--- src/rtl/memory_access_unit.sv ---
// SRAM access sequencer: accepts one read/write request, holds the SRAM strobes for a fixed
// number of wait cycles, then pulses rsp_valid (the MDR load enable) for one cycle.
module memory_access_unit #(
  parameter int unsigned width       = 16,
  parameter int unsigned addr_width  = 16,
  parameter int unsigned wait_cycles = 2
) (
  input  logic                  clk,
  input  logic                  rst_n,
  input  logic                  req_valid,
  input  logic                  req_we,
  input  logic [addr_width-1:0] req_addr,
  input  logic [width-1:0]      req_wdata,
  output logic                  req_ready,
  output logic                  rsp_valid,
  output logic [width-1:0]      rsp_rdata,
  output logic                  mem_ce_n,
  output logic                  mem_oe_n,
  output logic                  mem_we_n,
  output logic [addr_width-1:0] mem_addr,
  output logic [width-1:0]      mem_wdata,
  input  logic [width-1:0]      mem_rdata
);

  if (wait_cycles < 1 || wait_cycles > 15) begin : g_bad_wait_cycles
    $error("memory_access_unit: wait_cycles must be in 1..15");
  end

  localparam logic [3:0] CntInit = 4'(wait_cycles - 1);

  typedef enum logic [1:0] {StIdle, StAccess, StDone} state_e;

  state_e                state_q, state_d;
  logic [3:0]            cnt_q, cnt_d;
  logic                  we_q, we_d;
  logic [addr_width-1:0] addr_q, addr_d;
  logic [width-1:0]      wdata_q, wdata_d;
  logic [width-1:0]      rdata_q, rdata_d;

  always_ff @(posedge clk or negedge rst_n) begin
    if (!rst_n) begin
      state_q <= StIdle;
      cnt_q   <= 4'd0;
      we_q    <= 1'b0;
      addr_q  <= '0;
      wdata_q <= '0;
      rdata_q <= '0;
    end else begin
      state_q <= state_d;
      cnt_q   <= cnt_d;
      we_q    <= we_d;
      addr_q  <= addr_d;
      wdata_q <= wdata_d;
      rdata_q <= rdata_d;
    end
  end

  always_comb begin
    state_d = state_q;
    cnt_d   = cnt_q;
    we_d    = we_q;
    addr_d  = addr_q;
    wdata_d = wdata_q;
    rdata_d = rdata_q;
    case (state_q)
      StIdle: begin
        if (req_valid) begin
          state_d = StAccess;
          cnt_d   = CntInit;
          we_d    = req_we;
          addr_d  = req_addr;
          wdata_d = req_wdata;
        end
      end
      StAccess: begin
        if (cnt_q == 4'd0) begin
          state_d = StDone;
          // Read data is sampled on the final edge of the access window.
          if (!we_q) rdata_d = mem_rdata;
        end else begin
          cnt_d = cnt_q - 4'd1;
        end
      end
      StDone:  state_d = StIdle;
      default: state_d = StIdle;
    endcase
  end

  // Strobes decode straight from the state register so reset releases them asynchronously.
  always_comb begin
    req_ready = 1'b0;
    rsp_valid = 1'b0;
    mem_ce_n  = 1'b1;
    mem_oe_n  = 1'b1;
    mem_we_n  = 1'b1;
    case (state_q)
      StIdle:   req_ready = 1'b1;
      StAccess: begin
        mem_ce_n = 1'b0;
        mem_oe_n = we_q;
        mem_we_n = ~we_q;
      end
      StDone:   rsp_valid = 1'b1;
      default:  req_ready = 1'b0;
    endcase
  end

  assign mem_addr  = addr_q;
  assign mem_wdata = wdata_q;
  assign rsp_rdata = rdata_q;

endmodule
--- config.mk ---
export PLATFORM = asap7
export DESIGN_NAME = memory_access_unit
export DESIGN_NICKNAME = d
export VERILOG_FILES = /design/src/rtl/memory_access_unit.sv
export SDC_FILE = /design/constraint.sdc
export NUM_CORES = 1
export LEC_CHECK = 0
export BUFFER_PORTS_ARGS = -buffer_cell BUFx3_ASAP7_75t_R
export CORE_MARGIN = 1.5
export CORE_UTILIZATION = 54
export CORNER = BC
export DETAILED_ROUTE_END_ITERATION = 8
export GPL_ROUTABILITY_DRIVEN = 0
export GPL_TIMING_DRIVEN = 1
export PLACE_DENSITY = 0.86
export SYNTH_ARGS = -nofsm -noshare
export SYNTH_HDL_FRONTEND = slang
export SYNTH_SLANG_ARGS = --single-unit
--- constraint.sdc ---
# times in ps, capacitances in fF
create_clock -name clk -period 430 [get_ports clk]
set_clock_uncertainty 20 [all_clocks]
set_input_delay 21.5 -clock clk [delete_from_list [all_inputs] [get_ports clk]]
set_output_delay 21.5 -clock clk [all_outputs]
set_load 0.5 [all_outputs]
## After elaboration in Yosys (flattened, before gate mapping)

Cells that the tools add are included.

| word-level totals | value |
|---|---|
| bits in writable memories | 0 |
| memories kept | 0 |
| memory bits (read-only) | 0 |
| bits in registers | 55 |
| latch bits | 0 |
| output and inout port bits | 53 |

| cells by class | value |
|---|---|
| multiplexer cells | 11 |
| $lt $le $gt $ge | 0 |
| equality and inequality tests | 5 |
| divide/modulo/power cells | 0 |
| shift-type cells | 0 |
| reductions and logical operators | 7 |
| multipliers | 0 |
| bitwise gates (word level) | 1 |
| add/subtract/negate cells | 1 |

Operator list:

| kind | number |
|---|---|
| $mux W4 | 2 |
| $pmux W4 S2 | 1 |
| $ne A2 B2 Y1 const B | 3 |
| $reduce_and A3 Y1 | 2 |
| $mux W1 | 5 |
| $logic_not A4 Y1 | 1 |
| $mux W2 | 2 |
| $pmux W2 S2 | 1 |
| $reduce_and A2 Y1 | 2 |
| $sub A4 B1 Y4 const B | 1 |
| $eq A2 B1 Y1 const B | 1 |
| $eq A2 B2 Y1 const B | 1 |
| $logic_not A2 Y1 | 1 |
| $reduce_bool A2 Y1 | 1 |
| $not A1 Y1 | 1 |

## Logic depth before layout (Yosys ltp)

Gate-level depths: netlist of run 1.

| logic depth | value |
|---|---|
| depth in word-level cells | 3 |
| depth in mapped cells | 5 |
| depth with buffers taken out | 5 |

## Least setup slack after synthesis of run 1

OpenSTA, ideal clock, no wires.

| timing | value |
|---|---|
| path type | register to register |
| start | reg cnt_q[0] |
| end | reg rdata_q[10] (netlist: rsp_rdata[10]) |
| path slack | 236.2 ps |
| data required time | 395.4 ps |
| library setup time | 14.6 ps |
| clock period less this slack | 193.8 ps |
| cell stages (with the launch flop) | 5 |
| arrival | 159.2 ps |
| cell sequence | DFFASRHQNx1 -> AND4x2 -> AND4x2 -> BUFx3 -> AO21x2 |

| on the way | value |
|---|---|
| cells in the longest elaborated chain, start to end | 2 |

Ends and longest elaborated chain:

| element | line | source |
|---|---|---|
| from (decl) | 34 | `logic [3:0] cnt_q, cnt_d;` |
| from (signal assigned) | 50 | `cnt_q <= cnt_d;` |
| $logic_not A4 Y1 | 76 | `if (cnt_q == 4'd0) begin` |
| $reduce_and A3 Y1 (no line) | n/a |  |
| to (signal assigned) | 54 | `rdata_q <= rdata_d;` |
| to (decl) | 38 | `logic [width-1:0] rdata_q, rdata_d;` |

No other way between the ends.
A chain may end at the register's enable or synchronous reset.

## Final worst setup path of run 1

| timing | value |
|---|---|
| start | reg state_q[1] |
| end | reg cnt_q[2] |

| on the way | value |
|---|---|
| cells in the longest elaborated chain, start to end | 3 |

Ends and longest elaborated chain:

| element | line | source |
|---|---|---|
| from (decl) | 33 | `state_e state_q, state_d;` |
| from (signal assigned) | 42 | `state_q <= StIdle;` |
| from (signal assigned) | 49 | `state_q <= state_d;` |
| $eq A2 B1 Y1 or $logic_not A2 Y1 (tied branches) | 65 | `case (state_q)` |
| $ne A2 B2 Y1 (no line) or $reduce_bool A2 Y1 (tied branches) | n/a |  |
| $reduce_and A3 Y1 (no line) | n/a |  |

Parallel ways exist; a longest one is shown, timed or not.

==> summary.md, run 1 <==
| Metric | Value |
|---|---|
| Status | `finished, final reports clean` |
| Largest net degree at the start of global routing | `56` |
| Die area | `roughly 120 um2` |
| Compound-cell area share of the yosys netlist | `15.6%` |
| First DRT Iteration DRCs | `98` |
| Layout area overhead | `61.9%` |
| Via Count | `between 3000 and 4000` |
| Distinct cells, synth | `19` |
| Slowest CP cell | `AND3x1` |
| Post-synthesis simple-gate area fraction | `16.2%` |
| CP delay by family, top | `simple AND/OR/NAND/NOR gates` |
| Mean routed wirelength per cell | `approximately 1.9 um` |
| Synth cell count leaders | `55 x DFFASRHQNx1, 54 x INVx1, 41 x AO21x1, 36 x AND2x2, 19 x NOR2x1` |
| Worst path required time | `440 ps` |
| Post_cts resized | `0` |
| Xor-xnor portion of the synthesized cell area | `0%` |
| CTS buffer count | `5` |
| Die Y | `11.1 um` |
| Fin nets | `572` |
| Synth top area cells | `DFFASRHQNx1 59%, AO21x1 10%, AND2x2 8.9%` |
| Area occupied by multi-input gates | `11.3 um2` |
| Maxcap violations | `0` |
| Hold WC Path Type | `primary input to flip-flop` |
| Worst slew pin tran | `about 190 ps` |
| Number of global-route vias before repair | `3191` |
| Clock slew at reported path FFs | `37 ps` |
| Sink Count | `55` |
| Vias per cell | `5.80` |
| H-Tree Level Count | `2` |
| Crit path arrival time | `between 200 and 300 ps` |
| Leak Pwr | `roughly 28 nW` |
| CP Launch Type | `flip-flop` |
| Fmax | `~3900 MHz` |
| Antenna cells | `0` |
| Crit share post-route | `60.0%` |
| # setup viols final | `0` |
| DP HPWL | `602 um` |
| GRT Total Usage | `a little over a tenth` |
| Largest family of logic cells by synthesized area | `simple AND/OR/NAND/NOR gates` |
| Overflow after GRT | `0` |
| Synthesized instance count | `244` |
| CTS tree | `built` |
| Top cell type's share of synthesized area | `58.8%` |
| Fillers | `218` |
| Die X | `11.1 um` |
| Setup CP Type | `flip-flop to flip-flop` |
| Most frequent cell after synthesis | `DFFASRHQNx1` |
| Final Hold Viols | `0` |
| Final min period | `258 ps` |
| FF+latch count, synth | `55` |
| RSZ-0062 raised after global routing | `false` |
| Async SR Flop Fraction | `100%` |
| Starting Density | `56.2%` |
| Max rail drop VDD | `between 0.005 and 0.006 V` |
| Slew headroom | `between 40% and 50%` |
| Final Slew Violations | `0` |
| Reg area | `approximately 21 um2` |
| Post-synthesis adder-cell area fraction | `0%` |
| Num ports | `105` |
| Worst path bufs/invs | `0` |
| Worst-Skew Late Latency | `43 ps` |
| Core ar. | `roughly 63 um2` |
| Initial DRT Pass Iterations | `4` |
| Post-route ant nets | `0` |
| Post-Place Setup Slack | `184 ps` |
| Pwr per Cell Area | `roughly 18000 nW/um2` |
| Placement Rows | `29` |
| CP endpoint kind | `flip-flop` |
| Max incr delay on CP | `89 ps` |
| Port Buf Inserts | `~100` |
| Crit path cell chain | `AND3x1, OA211x2, AO21x1, AO22x1` |
| DRC | `0` |
| Ys flop type | `DFFASRHQNx1` |
| Post-synth top area cell | `DFFASRHQNx1` |
| First-pass GRT wire length | `approximately 1600 um` |
| Crit-path max FO | `36` |
| Final WS setup | `172 ps` |
| Mapped Area | `35.4 um2` |
| Post-CTS setup buffers | `0` |
| Setup TNS | `0 ps` |
| Final wirelength | `1090 um` |
| CTS Buffer Depth | `2` |
| Register area share after synthesis | `roughly 60%` |
| Share of post-route cells with drive strength above 1 | `55.1%` |
| Avg Inst Size Synth | `0.145 um2` |
| Root Driver | `BUFx2` |
| Hold_ws | `2.20 ps` |
| Yosys warnings | `1` |
-- final cells by class --
class,count,share of cell area [%]
timing repair buffer,225,31.2
tap,58,2.95
tie,55,4.19
inverter,54,4.12
clock inverter,1,0.127
sequential,55,36.3
clock buffer,7,1.35
multi-input combinational,124,19.7
-- per-stage QoR --
| step | instance area (um2) | cells | total power [W] | util [%] |
|---|---|---|---|---|
| floorplan | 37.8 | 298 | 0.000657 | - |
| global placement | 47.7 | 450 | 0.000828 | 75.7 |
| detailed placement | 47.7 | 450 | 0.000836 | 75.7 |
| CTS | 55.9 | 559 | 0.000992 | 88.7 |
| global route | 57.4 | 579 | 0.00105 | 91.0 |
| finish | 57.4 | 579 | 0.00101 | 91.0 |
-- registers in the layout (all words and copies together), names as in the netlist --
signal	flops
mem_addr	16
mem_wdata	16
rsp_rdata	16
cnt_q	4
state_q	2
we_q	1
-- cells by family after synthesis --
kind of cell	Yosys count
and+or+nand+nor	65
buffers and inverters	64
AOI/OAI and AO/OA	59
DFF	55
other	1
-- worst min-delay path: stages --
cell and delay (ps):
BUFx2 11, BUFx3 11, BUFx2 12, AND2x2 14, AO21x1 13
-- worst paths after layout --
kind,start,end,slack [ps],depth (start not counted)
worst max register to register,state_q[1]$_DFFE_PN0P_,cnt_q[2]$_DFFE_PN0P_,172,4
worst max-delay path,state_q[1]$_DFFE_PN0P_,cnt_q[2]$_DFFE_PN0P_,172,4
worst min register to register,mem_wdata[9]$_DFFE_PN0P_,mem_wdata[9]$_DFFE_PN0P_,29,2
worst min-delay path,req_wdata[7],mem_wdata[7]$_DFFE_PN0P_,2,5
min in group asynchronous,rst_n,state_q[0]$_DFFE_PN0P_,6,3
max in group asynchronous,rst_n,rsp_rdata[6]$_DFFE_PN0P_,342,3
-- layout by cell type, fill, tap and decap left out --
cell / synthesis / layout
AND2x2: 36 / 36
BUFx8: 0 / 1
AO22x1: 1 / 1
AO21x2: 10 / 10
OR2x2: 1 / 1
INVx3: 0 / 1
BUFx12: 0 / 1
AND3x1: 2 / 2
BUFx2: 7 / 126
NAND2x1: 5 / 5
BUFx3: 1 / 104
AND4x2: 2 / 2
OA21x2: 1 / 1
OAI21x1: 1 / 1
DFFASRHQNx1: 55 / 55
TIEHIx1: 1 / 55
OA211x2: 4 / 4
NOR2x1: 19 / 19
AOI21x1: 1 / 1
AO21x1: 41 / 41
INVx1: 54 / 54
-- power breakdown --
group	leakage (nW)	total (W)	switching, W	internal (W)
combinational	21.4	0.000540	0.000223	0.000317
clock	0.647	0.000104	0.0000606	0.0000438
sequential	6.23	0.000368	0.0000532	0.000315
-- layer usage --
metal / vias to the layer above / GRT usage (%) / routed length, um
M6: 0 / 0 / 1
M5: 3 / 5.06 / 76
M7: - / 0 / 0
M3: 314 / 24.0 / 599
M2: 1733 / 18.3 / 292
M4: 78 / 3.20 / 115
M1: 1233 / - / -
-- timing repair --
action / CTS / global route
hold endpoints to repair: 104 / 12
hold buffers: 101 / 20
endpoints found under the setup margin: 0 / 0
(Power assumes the default switching activity.)
==> inputs of run 2 (changes only) <==
--- a/config.mk
+++ b/config.mk
@@ -5,14 +5,15 @@
 export SDC_FILE = /design/constraint.sdc
 export NUM_CORES = 1
 export LEC_CHECK = 0
+export ABC_AREA = 1
 export BUFFER_PORTS_ARGS = -buffer_cell BUFx3_ASAP7_75t_R
 export CORE_MARGIN = 1.5
-export CORE_UTILIZATION = 54
+export CORE_UTILIZATION = 46
 export CORNER = BC
 export DETAILED_ROUTE_END_ITERATION = 8
 export GPL_ROUTABILITY_DRIVEN = 0
 export GPL_TIMING_DRIVEN = 1
-export PLACE_DENSITY = 0.86
+export PLACE_DENSITY = 0.77
 export SYNTH_ARGS = -nofsm -noshare
 export SYNTH_HDL_FRONTEND = slang
 export SYNTH_SLANG_ARGS = --single-unit
==> constraint.sdc (replaced) <==
# times in ps, capacitances in fF
create_clock -name clk -period 210 [get_ports clk]
set_clock_uncertainty 20 [all_clocks]
set_input_delay 10.5 -clock clk [delete_from_list [all_inputs] [get_ports clk]]
set_output_delay 10.5 -clock clk [all_outputs]
set_load 0.5 [all_outputs]
==> summary.md, run 2 <==
| Metric | Value |
|---|---|
| Status | `finished with violations` |
| Violated checks | `hold timing` |
| Leak Pwr | `35.1 nW` |
| Switching power | `0.000881 W` |
| M2 WL | `358 um` |
| DRC | `0` |
| Area occupied by multi-input gates | `13.2 um2` |
| Root Driver | `BUFx2` |
| Clock power share | `6.6%` |
| Post-synth top area cell | `DFFASRHQNx1` |
| Share of post-route cells with drive strength above 1 | `59.2%` |
| Cell internal pwr | `between 0.0015 and 0.002 W` |
| Port Buf Inserts | `104` |
| Avg Inst Size Synth | `0.143 um2` |
| Final min period | `~200 ps` |
| Crit share post-route | `97.1%` |
| Logic pwr share | `63.0%` |
| Maxcap violations | `0` |
| Core ar. | `around 81 um2` |
| Final WS setup | `6.01 ps` |
| Die area | `148 um2` |
| GRT Total Usage | `7.88%` |
| Max rail drop VDD | `about 0.0086 V` |
| Final wirelength | `around 1200 um` |
| Fin nets | `about 710` |
| CP endpoint kind | `flip-flop` |
| Synth top area cells | `DFFASRHQNx1 54%, OAI21x1 11%, INVx1 7.9%` |
| Vias per cell | `5.37` |
| Num ports | `105` |
| Register area share after synthesis | `about 54%` |
| Starting Density | `47.7%` |
| Most common cell after layout, fill and taps aside | `BUFx2` |
| H-Tree Level Count | `2` |
| First DRT Iteration DRCs | `53` |
| Sequential Power Share | `30.3%` |
| Number of global-route vias before repair | `about 3300` |
| Die Y | `12.2 um` |
| Slew headroom | `41.5%` |
| Setup TNS | `0 ps` |
| Via Count | `just under 4000` |
| DP HPWL | `627 um` |
| Placement Rows | `33` |
| Synthesized instance count | `271` |
| Post-Place Setup Slack | `12.9 ps` |
| Crit path arrival time | `215 ps` |
| Async SR Flop Fraction | `100%` |
| # setup viols final | `0` |
| Layout area overhead | `77.3%` |
| Reg area | `20.8 um2` |
| Post-route ant nets | `0` |
| Worst-Skew Late Latency | `43 ps` |
| Worst path required time | `~220 ps` |
| Top cell type's share of synthesized area | `53.8%` |
| Antenna cells | `0` |
| M3 wire length | `600 um` |
| Die X | `12.2 um` |
| Overflow after GRT | `0` |
| Final Slew Violations | `0` |
| Mean routed wirelength per cell | `between 1.5 and 2 um` |
| Routed wl M4 | `between 150 and 200 um` |
| Crit-path max FO | `35` |
| Yosys warnings | `1` |
| FF+latch count, synth | `55` |
| Most frequent cell after synthesis | `INVx1` |
| Mapped Area | `38.8 um2` |
| Pwr per Cell Area | `35100 nW/um2` |
| Largest net degree at the start of global routing | `56` |
| Sink Count | `between 50 and 60` |
| Fmax | `4900 MHz` |
| Most frequent cells in the layout | `210 x BUFx2, 128 x BUFx3, 69 x INVx1` |
| CTS Buffer Depth | `2` |
| Hold_ws | `-2.43 ps` |
| CTS buffer count | `5` |
| Synth cell count leaders | `70 x INVx1, 55 x DFFASRHQNx1, 35 x OAI21x1, 34 x AND2x2, 33 x AO21x1` |
| Switching share of total power | `36.5%` |
| Setup CP Type | `flip-flop to flip-flop` |
| CTS tree | `built` |
| Final Hold Viols | `1` |
| Initial DRT Pass Iterations | `4` |
| CP Launch Type | `flip-flop` |
| Clock slew at reported path FFs | `33 ps` |
| Hold WC Path Type | `primary input to asynchronous set/reset pin` |
| Worst slew pin tran | `approximately 190 ps` |
| Fillers | `317` |
| First-pass GRT wire length | `1550 um` |
| RSZ-0062 raised after global routing | `true` |
| Ys flop type | `DFFASRHQNx1` |
| Distinct cells, synth | `21` |
## run 2: cell count changes after synthesis, moves of 2 or more
| cell | before | now |
|---|---|---|
| AND4x2 | 2 | 0 |
| OA211x2 | 4 | 0 |
| INVx1 | 54 | 70 |
| NAND2x2 | 0 | 3 |
| AO21x2 | 10 | 0 |
| OR2x2 | 1 | 3 |
| AO21x1 | 41 | 33 |
| OAI21x1 | 1 | 35 |
| AND3x1 | 2 | 0 |
| NOR2x1 | 19 | 5 |
| AND2x2 | 36 | 34 |
| NAND3x1 | 0 | 3 |
| AOI21x1 | 1 | 6 |
## run 2: area by class of cell
cell class | instances | share of cell area, %
tap | 66 | 2.80
inverter | 72 | 4.69
timing repair buffer | 335 | 38.7
tie | 55 | 3.50
clock inverter | 1 | 0.106
multi-input combinational | 130 | 19.2
clock buffer | 6 | 0.636
sequential | 55 | 30.3
## run 2: through the flow
step                cell area (um2)  std cells  util [%]  power (W)  hold WS, ps
floorplan                      41.1        325         -    0.00157        -26.4
global placement               51.3        489      63.1    0.00194         2.31
detailed placement             51.3        489      63.1    0.00195         2.68
CTS                            59.5        600      73.2    0.00222        -43.7
global route                   68.7        720      84.5    0.00250        0.228
finish                         68.7        720      84.5    0.00241        -2.43
## run 2: what timing repair did
| item | 4_1_cts | 5_1_grt |
|---|---|---|
| pin swaps | 0 | 3 |
| setup buffers | 2 | 18 |
| endpoints found under the setup margin | 2 | 11 |
| hold buffers | 102 | 102 |
| resized for setup | 2 | 4 |
| hold endpoints to repair | 104 | 97 |
## run 2: power by group through the flow
| stage | combinational, W | clock (W) | sequential, W |
|---|---|---|---|
| floorplan | 0.000838 | 0 | 0.000736 |
| global placement | 0.00119 | 0 | 0.000751 |
| detailed placement | 0.00120 | 0 | 0.000754 |
| CTS | 0.00132 | 0.000163 | 0.000731 |
| global route | 0.00159 | 0.000171 | 0.000740 |
| finish | 0.00152 | 0.000160 | 0.000732 |
## run 2: path summary, 6_finish.rpt
check / start / endpoint / slack (ps) / cells past startpoint
worst max-delay path: state_q[0]$_DFFE_PN0P_ / mem_addr[9]$_DFFE_PN0P_ / 6 / 6
min in group clk: mem_rdata[0] / rsp_rdata[0]$_DFFE_PN0P_ / 1 / 7
worst max register to register: state_q[0]$_DFFE_PN0P_ / mem_addr[9]$_DFFE_PN0P_ / 6 / 6
worst min register to register: cnt_q[3]$_DFFE_PN0P_ / cnt_q[3]$_DFFE_PN0P_ / 20 / 1
max in group asynchronous: rst_n / cnt_q[0]$_DFFE_PN0P_ / 130 / 3
worst min-delay path: rst_n / mem_wdata[7]$_DFFE_PN0P_ / -2 / 3
## run 2: worst max-delay path, stage by stage (launching register included)
cell and delay (ps):
DFFASRHQNx1 60, BUFx3 23, NAND3x2 12, BUFx4f 28, AND2x2 20, AO21x1 11
BUFx2 13
## run 2: cell families (layout without fill, tap and decap cells)
| kind of cell | count (synthesis) | count (layout) | synth area share (%) |
|---|---|---|---|
| and+or+nand+nor | 56 | 56 | 14.3 |
| other | 1 | 55 | 0.113 |
| DFF | 55 | 55 | 53.8 |
| buffers and inverters | 85 | 414 | 12.0 |
| AOI/OAI and AO/OA | 74 | 74 | 19.8 |
## run 2: metal layers
layer	vias to the layer above	share of wire, %	GRT usage (%)
M2	2022	31	15.7
M1	1513	-	-
M6	0	0	0
M7	-	0	0
M3	282	52	16.4
M5	0	4.4	2.63
M4	50	13	3.83
==> inputs of run 3 (changes only) <==
--- a/config.mk
+++ b/config.mk
@@ -8,12 +8,12 @@
 export ABC_AREA = 1
 export BUFFER_PORTS_ARGS = -buffer_cell BUFx3_ASAP7_75t_R
 export CORE_MARGIN = 1.5
-export CORE_UTILIZATION = 46
+export CORE_UTILIZATION = 51
 export CORNER = BC
 export DETAILED_ROUTE_END_ITERATION = 8
 export GPL_ROUTABILITY_DRIVEN = 0
 export GPL_TIMING_DRIVEN = 1
-export PLACE_DENSITY = 0.77
+export PLACE_DENSITY = 0.81
 export SYNTH_ARGS = -nofsm -noshare
 export SYNTH_HDL_FRONTEND = slang
 export SYNTH_SLANG_ARGS = --single-unit
==> constraint.sdc (replaced) <==
# times in ps, capacitances in fF
create_clock -name clk -period 200 [get_ports clk]
set_clock_uncertainty 20 [all_clocks]
set_input_delay 10 -clock clk [delete_from_list [all_inputs] [get_ports clk]]
set_output_delay 10 -clock clk [all_outputs]
set_load 0.5 [all_outputs]
==> summary.md, run 3 (synthesis gave the netlist of run 2 again) <==
| Metric | Value |
|---|---|
| Core ar. | `72.8 um2` |
| Starting Density | `53.3%` |
| Final Hold Viols | `7` |
| Via Count | `4276` |
| Setup CP Type | `flip-flop to output pin` |
| Fillers | `193` |
| Most common cell after layout, fill and taps aside | `BUFx2` |
| Worst-Skew Late Latency | `42 ps` |
| Largest net degree at the start of global routing | `between 50 and 60` |
| RSZ-0062 raised after global routing | `true` |
| Die area | `137 um2` |
| Worst path required time | `170 ps` |
| Initial DRT Pass Iterations | `4` |
| Most frequent cells in the layout | `204 x BUFx2, 121 x BUFx3, 70 x INVx1` |
| First DRT Iteration DRCs | `103` |
| Fmax | `4940 MHz` |
| Reg area | `20.8 um2` |
| Worst slew pin tran | `189 ps` |
| Placed cell area | `51.5 um2` |
| Finished Cell Area | `68.3 um2` |
| Post-route ant nets | `0` |
| Tot Pwr | `0.00261 W` |
| Critical Path Source | `state_q[1]$_DFFE_PN0P_` |
| Slew headroom | `40.8%` |
| CTS buffer count | `5` |
| Hold_ws | `-1.26 ps` |
| Crit path arrival time | `172 ps` |
| Pwr per Cell Area | `between 30000 and 40000 nW/um2` |
| Final min period | `~200 ps` |
| First-pass GRT wire length | `roughly 1600 um` |
| Hold WC Path Type | `primary input to asynchronous set/reset pin` |
| Crit share post-route | `101%` |
| Mean routed wirelength per cell | `2.08 um` |
| Status | `finished with violations` |
| Clock slew at reported path FFs | `34 ps` |
| Final wirelength | `1470 um` |
| Violated checks | `hold timing, setup timing` |
| CP Launch Type | `flip-flop` |
| Max rail drop VDD | `0.0105 V` |
| Area occupied by multi-input gates | `13.3 um2` |
| Final Slew Violations | `0` |
| Leak Pwr | `35.2 nW` |
| H-Tree Level Count | `2` |
| DP HPWL | `641 um` |
| Antenna cells | `0` |
| Num ports | `105` |
| Finished Layout Cells | `708` |
| DRC | `0` |
| CTS tree | `built` |
| Layout area overhead | `76.2%` |
| Maxcap violations | `0` |
| Cell count after placement | `between 400 and 500` |
| CP endpoint kind | `output pin` |
| Placement Rows | `31` |
| Die Y | `11.7 um` |
| Vias per cell | `6.04` |
| Fin util | `93.8%` |
| # setup viols final | `1` |
| Share of post-route cells with drive strength above 1 | `58.5%` |
| Crit-path max FO | `3` |
| Overflow after GRT | `0` |
| FF-to-FF Start | `state_q[1]$_DFFE_PN0P_` |
| Final WS setup | `-2.25 ps` |
| GRT Total Usage | `9.21%` |
| Fin nets | `699` |
| Number of global-route vias before repair | `3315` |
| Root Driver | `BUFx2` |
| Sink Count | `55` |
| Die X | `approximately 12 um` |
| CTS Buffer Depth | `2` |
| Port Buf Inserts | `approximately 100` |
## run 3: cell types whose count changed in the layout (fill, tap and decap cells not counted), sizes merged
| cell | delta |
|---|---|
| BUF | -8 |
## run 3: worst max-delay path: stages (launching register included)
cell	delay (ps)
DFFASRHQNx1	57
BUFx3	21
BUFx6f	12
NAND2x2	10
OR2x2	16
BUFx3	12
## run 3: area by class of cell
type	count	share of cell area [%]
repair buffers	328	38.5
tie cells	55	3.52
flip-flops and latches	55	30.5
clock inverters	1	0.128
multi-input cells	130	19.4
clock buffers	5	0.534
well taps	62	2.65
inverters	72	4.70
## run 3: worst paths after layout
path	end	slack [ps]	depth (start not counted)
max in group asynchronous	rsp_rdata[1]$_DFFE_PN0P_	119	3
worst max register to register	mem_addr[12]$_DFFE_PN0P_	0.9	6
worst max-delay path	mem_we_n	-2	5
worst min-delay path	mem_wdata[3]$_DFFE_PN0P_	-1	3
worst min register to register	cnt_q[3]$_DFFE_PN0P_	31	2
min in group clk	rsp_rdata[2]$_DFFE_PN0P_	0.07	7
## run 3: per-layer routing
metal / wire length (um) / global-route usage (%) / up-vias
M1: - / - / 1498
M2: 426 / 18.5 / 2218
M3: 784 / 19.6 / 496
M4: 195 / 3.68 / 64
M5: 67 / 3.01 / 0
M6: 0 / 0 / 0
M7: 0 / 0 / -
## run 3: power breakdown
group	switching [W]	total (W)	leakage [nW]	internal (W)
registers	0.0000873	0.000779	6.28	0.000692
logic	0.000778	0.00166	28.7	0.000883
clock network	0.000131	0.000169	0.283	0.0000381
total	0.000996	0.00261	35.2	0.00161
## run 3: repair_timing
action / CTS / global route
cloned: 0 / 0
endpoints found under the setup margin: 3 / 24
gates resized for setup: 4 / 7
pin swaps: 0 / 1
setup buffers: 6 / 9
hold endpoints to repair: 108 / 91
hold buffers: 102 / 97
## run 3: through the flow
step	TNS [ps]	setup WS (ps)
2_1_floorplan	0	6.72
3_3_place_gp	0	13.6
3_5_place_dp	0	10.5
4_1_cts	-2.31	-2.31
5_1_grt	-44.8	-7.26
6_report	-2.25	-2.25
